`src/rtl/panel_lamp_scheduler.sv`:
```
// panel_lamp_scheduler
// Shares the four 16-bit front-panel lamp chains between NREQ requesters.
// Requester writes are merged into a shadow buffer under a round-robin
// arbiter. The shadow is copied to the driver-facing registers only at the
// last cycle of each driver frame, so the shift driver never sees a
// half-updated frame. Lamp-test and blank overrides are applied at that copy.

module panel_lamp_scheduler #(
  parameter int NREQ         = 3,
  parameter int FRAME_CYCLES = 34
) (
  input  logic                 clk,
  input  logic                 reset,
  input  logic [NREQ-1:0]      req_valid,
  output logic [NREQ-1:0]      req_ready,
  input  logic [2*NREQ-1:0]    req_chan,
  input  logic [16*NREQ-1:0]   req_data,
  input  logic [16*NREQ-1:0]   req_mask,
  input  logic                 lamp_test,
  input  logic                 blank,
  output logic [15:0]          data_0,
  output logic [15:0]          data_1,
  output logic [15:0]          data_2,
  output logic [15:0]          data_3,
  output logic                 frame_tick,
  output logic                 pending
);

  localparam int RRW = (NREQ > 1) ? $clog2(NREQ) : 1;
  localparam int FW  = (FRAME_CYCLES > 1) ? $clog2(FRAME_CYCLES) : 1;

  // State registers and their next-state values
  logic [FW-1:0]  fcnt_q, fcnt_d;
  logic [RRW-1:0] rr_q, rr_d;
  logic [15:0]    shadow_q [4];
  logic [15:0]    shadow_d [4];
  logic [15:0]    data_q   [4];
  logic [15:0]    data_d   [4];
  logic           tick_q, tick_d;
  logic           pending_q, pending_d;

  // Arbiter results and the selected request fields
  logic           gnt_vld_s;
  logic [RRW-1:0] gnt_idx_s;
  logic [RRW:0]   cand_s;
  logic           xfer_s;
  logic           commit_s;
  logic [1:0]     sel_chan_s;
  logic [15:0]    sel_data_s;
  logic [15:0]    sel_mask_s;

  assign commit_s = (fcnt_q == FW'(FRAME_CYCLES - 1));

  // Round-robin search starting at rr; grant is suppressed while in reset
  always_comb begin
    gnt_vld_s = 1'b0;
    gnt_idx_s = '0;
    cand_s    = '0;
    req_ready = '0;
    for (int k = 0; k < NREQ; k++) begin
      cand_s = {1'b0, rr_q} + (RRW+1)'(k);
      if (cand_s >= (RRW+1)'(NREQ)) begin
        cand_s = cand_s - (RRW+1)'(NREQ);
      end else begin
        cand_s = cand_s;
      end
      if (!gnt_vld_s && req_valid[cand_s[RRW-1:0]]) begin
        gnt_vld_s = 1'b1;
        gnt_idx_s = cand_s[RRW-1:0];
      end else begin
        gnt_vld_s = gnt_vld_s;
      end
    end
    xfer_s = gnt_vld_s && !reset;
    if (xfer_s) begin
      req_ready[gnt_idx_s] = 1'b1;
    end else begin
      req_ready = '0;
    end
  end

  // Pick out the granted requester's channel, data and mask
  always_comb begin
    sel_chan_s = req_chan[2*gnt_idx_s +: 2];
    sel_data_s = req_data[16*gnt_idx_s +: 16];
    sel_mask_s = req_mask[16*gnt_idx_s +: 16];
  end

  // Next-state: frame counter, rr pointer, shadow merge, commit, flags
  always_comb begin
    fcnt_d = commit_s ? '0 : fcnt_q + FW'(1);

    if (xfer_s) begin
      rr_d = (gnt_idx_s == RRW'(NREQ - 1)) ? '0 : gnt_idx_s + RRW'(1);
    end else begin
      rr_d = rr_q;
    end

    shadow_d = shadow_q;
    if (xfer_s) begin
      shadow_d[sel_chan_s] = (shadow_q[sel_chan_s] & ~sel_mask_s) |
                             (sel_data_s & sel_mask_s);
    end else begin
      shadow_d = shadow_q;
    end

    // Commit uses the shadow as it was before any same-cycle write
    data_d = data_q;
    for (int k = 0; k < 4; k++) begin
      if (commit_s) begin
        data_d[k] = blank     ? 16'h0000 :
                    lamp_test ? 16'hFFFF : shadow_q[k];
      end else begin
        data_d[k] = data_q[k];
      end
    end

    tick_d = commit_s;

    if (xfer_s) begin
      pending_d = 1'b1;
    end else if (commit_s) begin
      pending_d = 1'b0;
    end else begin
      pending_d = pending_q;
    end
  end

  // State register with synchronous reset
  always_ff @(posedge clk) begin
    if (reset) begin
      fcnt_q    <= '0;
      rr_q      <= '0;
      tick_q    <= 1'b0;
      pending_q <= 1'b0;
      for (int k = 0; k < 4; k++) begin
        shadow_q[k] <= 16'h0000;
        data_q[k]   <= 16'h0000;
      end
    end else begin
      fcnt_q    <= fcnt_d;
      rr_q      <= rr_d;
      tick_q    <= tick_d;
      pending_q <= pending_d;
      for (int k = 0; k < 4; k++) begin
        shadow_q[k] <= shadow_d[k];
        data_q[k]   <= data_d[k];
      end
    end
  end

  assign data_0     = data_q[0];
  assign data_1     = data_q[1];
  assign data_2     = data_q[2];
  assign data_3     = data_q[3];
  assign frame_tick = tick_q;
  assign pending    = pending_q;

endmodule

```
`config.mk`:
```
export PLATFORM = asap7
export DESIGN_NAME = panel_lamp_scheduler
export DESIGN_NICKNAME = d
export VERILOG_FILES = /design/src/rtl/panel_lamp_scheduler.sv
export SDC_FILE = /design/constraint.sdc
export NUM_CORES = 1
export LEC_CHECK = 0
export BUFFER_PORTS_ARGS = -buffer_cell BUFx2_ASAP7_75t_R
export CORE_ASPECT_RATIO = 0.8
export CORE_MARGIN = 1
export CORE_UTILIZATION = 45
export CORNER = BC
export CTS_CLUSTER_DIAMETER = 50
export DETAILED_ROUTE_END_ITERATION = 12
export HOLD_SLACK_MARGIN = 2.0
export PLACE_DENSITY = 0.68
export SLEW_MARGIN = 20
export SYNTH_ARGS = -nofsm -noshare
export SYNTH_HDL_FRONTEND = slang
export SYNTH_SLANG_ARGS = --single-unit
```
`constraint.sdc`:
```
# times in ps, capacitances in fF
create_clock -name clk -period 630 [get_ports clk]
set_clock_uncertainty 20 [all_clocks]
set_input_delay 63 -clock clk [delete_from_list [all_inputs] [get_ports clk]]
set_output_delay 63 -clock clk [all_outputs]
set_load 5 [all_outputs]
```
==> results of run 1 <==
-- synthesized netlist by cell type (all sizes together) (3+ instances only) --
cell type / count
NAND2: 36
AO221: 15
OR2: 15
INV: 96
DFFHQN: 138
AO21: 120
AOI21: 3
OA21: 36
AND3: 55
OA211: 65
AND2: 6
AOI211: 18
AO22: 18
OR3: 10
BUF: 95
NOR2: 21
OR5: 28
AO31: 14
OAI21: 127
-- through the flow --
stage	instance area (µm²)	setup WS (ps)	utilization [%]
3_3_place_gp	127	126	49.2
5_1_grt	133	160	51.3
2_1_floorplan	118	314	-
3_5_place_dp	127	122	49.2
4_1_cts	133	184	51.2
6_report	133	171	51.3
-- power groups by stage --
stage	clock network [mW]	logic [mW]	registers (mW)
floorplan	0	0.209	0.406
global placement	0	0.231	0.414
detailed placement	0	0.232	0.414
CTS	0.350	0.233	0.404
global route	0.360	0.245	0.406
finish	0.348	0.236	0.404
-- worst register-to-register path, stage delays in order (launching register included) --
cell and delay, ps:
DFFHQNx1 55, AO21x1 28, NAND2x1 65, AO32x2 63
OA21x2 66, OR3x1 65, BUFx3 40, OAI21x1 19
OA211x2 32
-- per-layer routing --
| layer | share of wire [%] | vias up |
|---|---|---|
| M7 | 0 | - |
| M6 | 0 | 0 |
| M5 | 2.6 | 0 |
| M4 | 13 | 94 |
| M3 | 44 | 625 |
| M2 | 40 | 4890 |
| M1 | - | 3571 |
-- cells by family (layout without fill, tap and decap cells) --
group	after synthesis	after routing	synth area share, %
xor gates and xnor gates	3	3	0.406
DFF	138	138	34.0
and+or+nand+nor	173	173	13.5
AOI/OAI and AO/OA	424	424	41.6
buffers and inverters	191	317	10.4
adders and majority gates	1	1	0.111
-- area by class of cell --
| class | count | area share, % |
|---|---|---|
| clock inverter | 8 | 0.538 |
| tap | 106 | 2.33 |
| timing repair buffer | 191 | 10.8 |
| clock buffer | 22 | 3.36 |
| sequential | 138 | 30.3 |
| multi-input combinational | 601 | 49.6 |
| inverter | 96 | 3.17 |
-- flip-flops by register name, summed over array words and instances (netlist names) --
name        count
data_0         16
data_1         16
data_2         16
data_3         16
fcnt_q          6
frame_tick      1
pending         1
rr_q            2
shadow_q       64
-- how the worst max path moves through the flow --
stage | from | endpoint | slack, ps | cells past startpoint
after floorplan | req_valid[0] | shadow_q[60] | 314 | 12
after global placement | req_valid[1] | shadow_q[62] | 126 | 9
after detailed placement | req_valid[1] | shadow_q[55] | 122 | 9
after CTS | rr_q[0] | shadow_q[54] | 184 | 8
after global routing | rr_q[0] | shadow_q[56] | 160 | 8
final | rr_q[0] | shadow_q[55] | 171 | 8
==> run_results.csv, run 1 <==
group,metric,value,unit
critical_path,r2r-end,"shadow_q[55]",
sta,setup_viol,0,
logic_synthesis,ys_warn_count,1,
floorplanning,die-area,332,µm²
logic_synthesis,synth_top_area_cell,"DFFHQNx1",
finish,final_common_cell,"BUFx2",
power_and_ir_drop,p_int,0.688,mW
power_and_ir_drop,p_sw,0.300,mW
logic_synthesis,ys_seq_elements,138,
power_and_ir_drop,clockPowerShare,35.2,%
critical_path,worstPathBufferInverterCount,1,
global_route,grt_pass1_wl,4.34,mm
finish,synthToLayoutAreaGrowth,12.2,%
logic_synthesis,syn_area,118,µm²
clock_tree,clockBufferDepth,2,
critical_path,worst-path-max-fanout,34,
sta,min_period_over_period,72.9,%
power_and_ir_drop,powerDensity,7440,mW/mm²
detailed_routing,drtAntennaViolNets,0,
clock_tree,cts_made_buffers,17,
floorplanning,rows,53,
sta,worst_slew_pin_slew,203,ps
power_and_ir_drop,seqPwrFrac,40.9,%
floorplanning,die_h,16.5,µm
global_route,grt_util_m3,18.8,%
sta,hold_ws,14.2,ps
sta,hold_violations,0,
critical_path,crit_chain,"AO21x1 -> NAND2x1 -> AO32x2 -> OA21x2 -> OR3x1 -> BUFx3 -> OAI21x1 -> OA211x2",
sta,relSlewSlack,36.4,%
status,outcome,"completed",
clock_tree,clock-sinks,138,
clock_tree,postCtsSetupBuffers,0,
critical_path,critPathArrivalTime,499,ps
logic_synthesis,post_synth.cell_area_avg,0.127,µm²
floorplanning,core,259,µm²
critical_path,crit_slowest_cell,"NAND2x1",
min_path,holdPathStages,3,
logic_synthesis,seq_area_frac_synth,34.0,%
critical_path,critical_path_class,"reg2reg",
detailed_routing,drtIter0Drc,308,
logic_synthesis,ys_async_sr_fraction,0,%
sta,slew_viol_final,0,
detailed_routing,finalWirelength,2.87,mm
sta,clock.fmax,2180,MHz
logic_synthesis,synth_fp_nets,1039,
sta,period_needed,459,ps
min_path,hp-start,"req_valid[0]",
critical_path,setup.worst_path.start_class,"register",
finish,multiInputGateArea,65.8,µm²
logic_synthesis,syn_inst,930,
clock_tree,cts_hold_buf,0,
detailed_routing,route.m4.wl,386,µm
detailed_routing,m3_length,1.25,mm
placement,io_buffers,177,
logic_synthesis,synth_top_area_share,34.0,%
logic_synthesis,synth.area.top_cells,"DFFHQNx1, OAI21x1, AO21x1, OA211x2, BUFx2",
global_route,grt_max_degree,65,
detailed_routing,viasPerCell,7.90,
power_and_ir_drop,p_sw_share,30.4,%
sta,fin_setup_tns,0,ps
clock_tree,post_cts_resized,0,
sta,rsz0062_at_grt,"no",
finish,nFillCells,1390,
critical_path,path_delay_family,"compound AO/OA/AOI/OAI gates",
critical_path,r2r_slack,171,ps
finish,register_area,40.2,µm²
detailed_routing,post_drt_wl_per_cell,2.47,µm
power_and_ir_drop,peakVddDrop,2.84,mV
min_path,hold_end,"rr_q[0]",
global_route,busiest_layer,"M2",
min_path,min_path_type,"in2reg",
global_route,grtUsagem2,24.8,%
clock_tree,htreeDepth,4,
finish,drive_above_1_share,34.8,%
critical_path,timing.rr.start,"rr_q[0]",
placement,gp_congestion,0.613,
global_route,grt_pass1_vias,8155,
power_and_ir_drop,leakage,77.9,nW
global_route,gr-total-overflow,0,
global_route,grtUsageTotal,10.4,%
placement,place_inst,1131,
clock_tree,cts_tree,"done",
floorplanning,initial_core_util,45.7,%
finish,final_cell_mix,"BUFx2, DFFHQNx1, OAI21x1",
power_and_ir_drop,power,0.988,mW
detailed_routing,wirelength_m2,1.16,mm
critical_path,cp.required,670,ps
power_and_ir_drop,comb_power_share,23.9,%
critical_path,endpoint_kind,"register",
clock_tree,clk_latency,65,ps
floorplanning,die_w,20.1,µm
logic_synthesis,synth_ff_type,"DFFHQNx1",
finish,fin_cells,1162,
detailed_routing,drc_errors,0,
logic_synthesis,ys_types,34,
detailed_routing,vias,9180,
clock_tree,clkTransAtPathRegs,13,ps
global_route,grt_util_m4,5.08,%
finish,antenna_cells,0,
finish,fin_nets,1154,
clock_tree,cts-root-buf,"BUFx4",
run,max_cap_viol_count,0,
placement,post-dp-hpwl,2.17,mm
floorplanning,ioPinCount,178,
detailed_routing,firstDrtPassIters,4,
critical_path,reg2reg_depth,8,
critical_path,cp_slowest_stage_delay,65,ps
No activity file was read; power rests on OpenSTA's default activity.
==> inputs of run 2 (changes only) <==
Clock period 630 ps to 456 ps, I/O delays scaled along.
==> run 2 against run 1 <==
Effect of this change: critical path depth did not move; power rose by 45%; non-clock buffer count rose by 10; design area rose by 1.6%; cell count rose by 0.95%; register-to-register slack got worse by 100 ps; largest cell class unchanged; largest power group unchanged.
==> run_results.csv, run 2 (synthesis gave the netlist of run 1 again) <==
group,metric,value,unit
status,outcome,"completed",
sta,min_period_over_period,84.9,%
finish,antenna_cells,0,
clock_tree,clkTransAtPathRegs,12,ps
detailed_routing,viasPerCell,7.95,
clock_tree,clockBufferDepth,2,
floorplanning,die_w,20.1,µm
power_and_ir_drop,powerDensity,10600,mW/mm²
finish,largest_reg_flops,64,
global_route,grt_max_degree,65,
finish,final_common_cell,"BUFx2",
sta,clock.fmax,2580,MHz
detailed_routing,drc_errors,0,
floorplanning,die_h,16.5,µm
finish,drive_above_1_share,35.5,%
sta,slew_viol_final,0,
global_route,gr-total-overflow,0,
floorplanning,initial_core_util,45.7,%
floorplanning,core,259,µm²
clock_tree,postCtsSetupBuffers,0,
sta,relSlewSlack,51.9,%
critical_path,setup.worst_path.start_class,"register",
clock_tree,cts_made_buffers,17,
detailed_routing,vias,9323,
placement,place_inst,1140,
sta,rsz0062_at_grt,"no",
detailed_routing,drtIter0Drc,260,
critical_path,worst-path-max-fanout,20,
floorplanning,ioPinCount,178,
placement,io_buffers,177,
global_route,grt_pass1_wl,4.42,mm
run,max_cap_viol_count,0,
detailed_routing,drtAntennaViolNets,0,
placement,post-dp-hpwl,2.21,mm
floorplanning,die-area,332,µm²
finish,fin_nets,1164,
sta,fin_setup_tns,0,ps
clock_tree,cts_tree,"done",
finish,synthToLayoutAreaGrowth,14.0,%
clock_tree,clock-sinks,138,
global_route,grtUsageTotal,10.5,%
finish,largest_register,"shadow_q",
detailed_routing,finalWirelength,2.92,mm
sta,setup_viol,0,
min_path,min_path_type,"in2reg",
sta,hold_ws,10.4,ps
critical_path,endpoint_kind,"register",
detailed_routing,post_drt_wl_per_cell,2.49,µm
power_and_ir_drop,peakVddDrop,4.38,mV
clock_tree,htreeDepth,4,
critical_path,critPathArrivalTime,421,ps
clock_tree,clk_latency,63,ps
global_route,grt_pass1_vias,8269,
finish,final_cell_mix,"BUFx2, DFFHQNx1, OAI21x1",
floorplanning,rows,53,
placement,gp_congestion,0.589,
sta,period_needed,387,ps
clock_tree,cts-root-buf,"BUFx4",
power_and_ir_drop,leakage,79.6,nW
critical_path,critical_path_class,"reg2reg",
critical_path,cp.required,490,ps
sta,worst_slew_pin_slew,154,ps
sta,hold_violations,0,
detailed_routing,firstDrtPassIters,4,
finish,fin_cells,1173,
[run 2: cell types whose count changed in the layout (fill, tap and decap cells not counted)]
cell | previous run | this run
BUFx10 | 17 | 16
BUFx12 | 0 | 4
BUFx2 | 180 | 179
BUFx3 | 12 | 19
BUFx4f | 0 | 1
BUFx6f | 1 | 3
CKINVDCx5p33 | 0 | 2
INVx3 | 4 | 1
INVx5 | 3 | 2
INVx6 | 1 | 2
[run 2: cell type report]
cell class	count	area, µm²
repair buffers	201	15.1
flip-flops and latches	138	40.2
multi-input cells	601	65.8
clock inverters	7	1.15
inverters	96	4.21
well taps	106	3.09
fillers	1388	124
clock buffers	24	5.29
[run 2: final timing paths]
check / startpoint / end / slack [ps] / cells after the start
worst max-delay path: rr_q[0] / shadow_q[43] / 69 / 8
worst min-delay path: req_valid[0] / rr_q[0] / 10 / 4
worst max register to register: rr_q[0] / shadow_q[43] / 69 / 8
worst min register to register: data_3[14] / data_3[14] / 15 / 1
[run 2: critical path: stages (launching register included)]
cell and delay (ps):
DFFHQNx1 55, INVx2 18, OAI22x1 38, OA211x2 64, AO21x1 39, OR3x1 63, BUFx6f 34, OAI21x1 9
OA21x2 18
[run 2: per-stage QoR]
step	total power, mW	utilization (%)	area (µm²)	setup WS (ps)
final	1.43	52.1	135	68.7
after detailed placement	0.896	49.6	128	74.7
after global routing	1.46	52.1	135	62.1
after global placement	0.894	49.6	128	78.8
after CTS	1.43	52.1	135	79.0
after floorplan	0.850	-	118	157
[run 2: repair_timing]
action	in CTS	in global routing
gates resized for setup	0	0
hold buffers	2	0
endpoints found under the hold margin	2	0
[run 2: report_power, final]
part | switching [mW] | total [mW] | internal (mW)
Sequential | 0.0466 | 0.558 | 0.511
Clock | 0.205 | 0.547 | 0.341
Combinational | 0.173 | 0.329 | 0.156
[run 2: per-layer routing]
metal	global-route usage (%)	part of all wire [%]	wire length, µm
M2	25.5	41	1190
M3	18.5	43	1240
M4	5.69	14	405
M5	1.79	2.6	75
M6	0	0	0
M7	0	0	0
==> inputs of run 3 (changes only) <==
Settings changed: ABC_AREA from default to 1, PLACE_DENSITY 0.68 to 0.71.
Clock period 456 ps to 310 ps, I/O delays scaled along.
==> run 3 against run 2 <==
Effect of this change: the run now ends with setup timing unresolved; routed wire length increased by 7.3%; synthesized cell count increased by 2.4%; setup slack got worse by 83 ps; largest cell class unchanged; combinational power increased to 3.7 times the previous value; power increased by 96%; utilization increased by 7.5 points; hold slack got worse by 8.2 ps; fmax increased by 19%; register-to-register slack got worse by 83 ps; area after synthesis decreased by 0.86%; largest power group is now combinational cells; flip-flop and latch count unchanged; sequential share of layout area decreased by 3.6 points.
==> run_results.csv, run 3 <==
group,metric,value,unit
status,outcome,"finished, violations left",
status,violations,"setup timing",
global_route,grt_pass1_vias,9132,
min_path,min_path_type,"in2reg",
sta,setup_viol,67,
logic_synthesis,synth_ff_type,"DFFHQNx1",
sta,relSlewSlack,63.2,%
global_route,grt_max_degree,65,
sta,clock.fmax,3080,MHz
finish,fin_util,59.7,%
floorplanning,ioPinCount,178,
detailed_routing,drc_errors,0,
critical_path,critical_path_class,"reg2reg",
critical_path,cp.required,341,ps
logic_synthesis,synthSimpleGateAreaFrac,10.6,%
critical_path,setup.worst_path.start_class,"register",
clock_tree,htreeDepth,4,
floorplanning,rows,53,
power_and_ir_drop,leakage,97.1,nW
sta,hold_violations,0,
clock_tree,cts_made_buffers,17,
finish,antenna_cells,0,
detailed_routing,viasPerCell,7.11,
floorplanning,core,257,µm²
logic_synthesis,seq_area_frac_synth,34.3,%
detailed_routing,finalWirelength,3.13,mm
clock_tree,clk_latency,64,ps
detailed_routing,drtIter0Drc,169,
placement,postPlaceCellArea,133,µm²
run,max_cap_viol_count,0,
logic_synthesis,ys_seq_elements,138,
detailed_routing,firstDrtPassIters,4,
clock_tree,clockBufferDepth,2,
floorplanning,die-area,330,µm²
logic_synthesis,synth_comb_area_leader,"compound AO/OA/AOI/OAI gates",
detailed_routing,drtAntennaViolNets,0,
sta,fin_setup_tns,-603,ps
detailed_routing,vias,9875,
power_and_ir_drop,peakVddDrop,6.47,mV
sta,fin_ws,-14.6,ps
logic_synthesis,syn_inst,952,
global_route,gr-total-overflow,0,
sta,period_needed,325,ps
logic_synthesis,syn_area,117,µm²
logic_synthesis,synthAdderAreaFrac,0,%
finish,largest_register,"shadow_q",
detailed_routing,wirelength_m2,1.20,mm
logic_synthesis,yosysMostFrequentCell,"INVx1",
finish,design_area,154,µm²
finish,final_common_cell,"BUFx2",
logic_synthesis,ys_async_sr_fraction,0,%
clock_tree,clock-sinks,138,
detailed_routing,m3_length,1.46,mm
logic_synthesis,synth_top_area_cell,"DFFHQNx1",
logic_synthesis,ys_types,32,
finish,fin_nets,1379,
sta,min_period_over_period,105,%
detailed_routing,post_drt_wl_per_cell,2.25,µm
critical_path,endpoint_kind,"register",
finish,final_cell_mix,"BUFx2, INVx1, AOI21x1",
placement,io_buffers,177,
logic_synthesis,post_synth.cell_area_avg,0.123,µm²
detailed_routing,route.m4.wl,329,µm
finish,synthToLayoutAreaGrowth,30.8,%
sta,hold_ws,2.14,ps
power_and_ir_drop,powerDensity,18300,mW/mm²
logic_synthesis,synth_compound_gate_area_share,42.9,%
placement,dp_slack,-9.95,ps
floorplanning,die_w,20.1,µm
sta,slew_viol_final,0,
logic_synthesis,synth-xor-area-share,0.149,%
critical_path,worst-path-max-fanout,7,
logic_synthesis,yosys-top-cells-count,"INVx1, AOI21x1, DFFHQNx1, OA21x2, AO21x1",
sta,worst_slew_pin_slew,118,ps
global_route,grt_pass1_wl,4.72,mm
floorplanning,initial_core_util,45.6,%
sta,rsz0062_at_grt,"yes",
placement,gp_congestion,0.588,
clock_tree,cts-root-buf,"BUFx4",
floorplanning,die_h,16.4,µm
logic_synthesis,ys_warn_count,1,
logic_synthesis,synth_top_area_share,34.3,%
clock_tree,cts_tree,"done",
critical_path,critPathArrivalTime,355,ps
placement,post-dp-hpwl,2.18,mm
finish,nFillCells,1237,
logic_synthesis,synth_fp_nets,1061,
global_route,grtUsageTotal,11.4,%
logic_synthesis,synth.area.top_cells,"DFFHQNx1, AOI21x1, AO22x1, OA21x2, INVx1",
clock_tree,clkTransAtPathRegs,14,ps
finish,largest_reg_flops,64,
finish,drive_above_1_share,42.3,%
[run 3: cell types whose count changed after synthesis, sizes merged, moves of 26 or more]
cell	delta
AND3	-31
AO21	-52
AO22	+48
AOI21	+143
INV	+69
OA21	+44
OA211	-65
OAI21	-74
OR5	-26
[run 3: what timing repair did]
| item | 4_1_cts | 5_1_grt |
|---|---|---|
| pin swaps | 20 | 36 |
| setup endpoints to repair | 62 | 67 |
| setup buffers | 17 | 14 |
| cloned | 6 | 2 |
| resized for setup | 53 | 29 |
| hold buffers | 105 | 0 |
| endpoints found under the hold margin | 76 | 0 |
[run 3: final timing paths]
path                            slack [ps]           end  cells past startpoint        start
worst min register to register          20     fcnt_q[5]                      1    fcnt_q[5]
worst max-delay path                   -15  shadow_q[59]                     15      rr_q[1]
worst max register to register         -15  shadow_q[59]                     15      rr_q[1]
worst min-delay path                     2  shadow_q[19]                      6  req_mask[3]
[run 3: cell type report]
type | instances | area [µm²] | share of cell area [%]
Inverter | 165 | 7.70 | 5.01
Timing Repair Buffer | 376 | 32.3 | 21.1
Sequential cell | 138 | 40.3 | 26.2
Tap cell | 106 | 3.09 | 2.01
Timing Repair inverter | 1 | 0.146 | 0.0950
Clock buffer | 21 | 4.59 | 2.99
Multi-Input combinational cell | 571 | 63.6 | 41.4
Clock inverter | 11 | 1.78 | 1.16
[run 3: cell families (layout without fill, tap and decap cells)]
| kind of cell | Yosys count | after routing |
|---|---|---|
| AOI/OAI and AO/OA | 443 | 443 |
| xor gates and xnor gates | 1 | 1 |
| buffers and inverters | 243 | 574 |
| DFF | 138 | 138 |
| and+or+nand+nor | 127 | 127 |
[run 3: layer usage]
layer	up-vias	share of wire [%]	global-route usage, %
M2	5252	38	26.3
M5	0	4.5	3.74
M7	-	0	0
M6	0	0	0
M4	131	11	3.18
M1	3834	-	-
M3	658	47	22.2
[run 3: power breakdown]
part           total [mW]  internal (mW)  switching [mW]
clock network       0.771          0.448           0.323
registers           0.832          0.772          0.0599
logic                1.21          0.522           0.683
total                2.81           1.74            1.07
[run 3: critical path, stage by stage (launching register included)]
cell and delay (ps):
DFFHQNx2 52, BUFx6f 20, NAND3x2 12, NAND2x1 9, NOR2x1 16, BUFx3 18
NAND2x1 8, OAI21x1 12, NOR3x1 14, OAI21x1 26, NAND2x2 18, INVx2 13
AND3x4 28, BUFx12f 17, OAI21x1 9, AOI21x1 12
[run 3: stage by stage]
stage | total power, mW | instances
after CTS | 2.74 | 1373
final | 2.81 | 1389
after detailed placement | 1.85 | 1213
after global placement | 1.85 | 1213
after global routing | 2.87 | 1389
after floorplan | 1.67 | 952
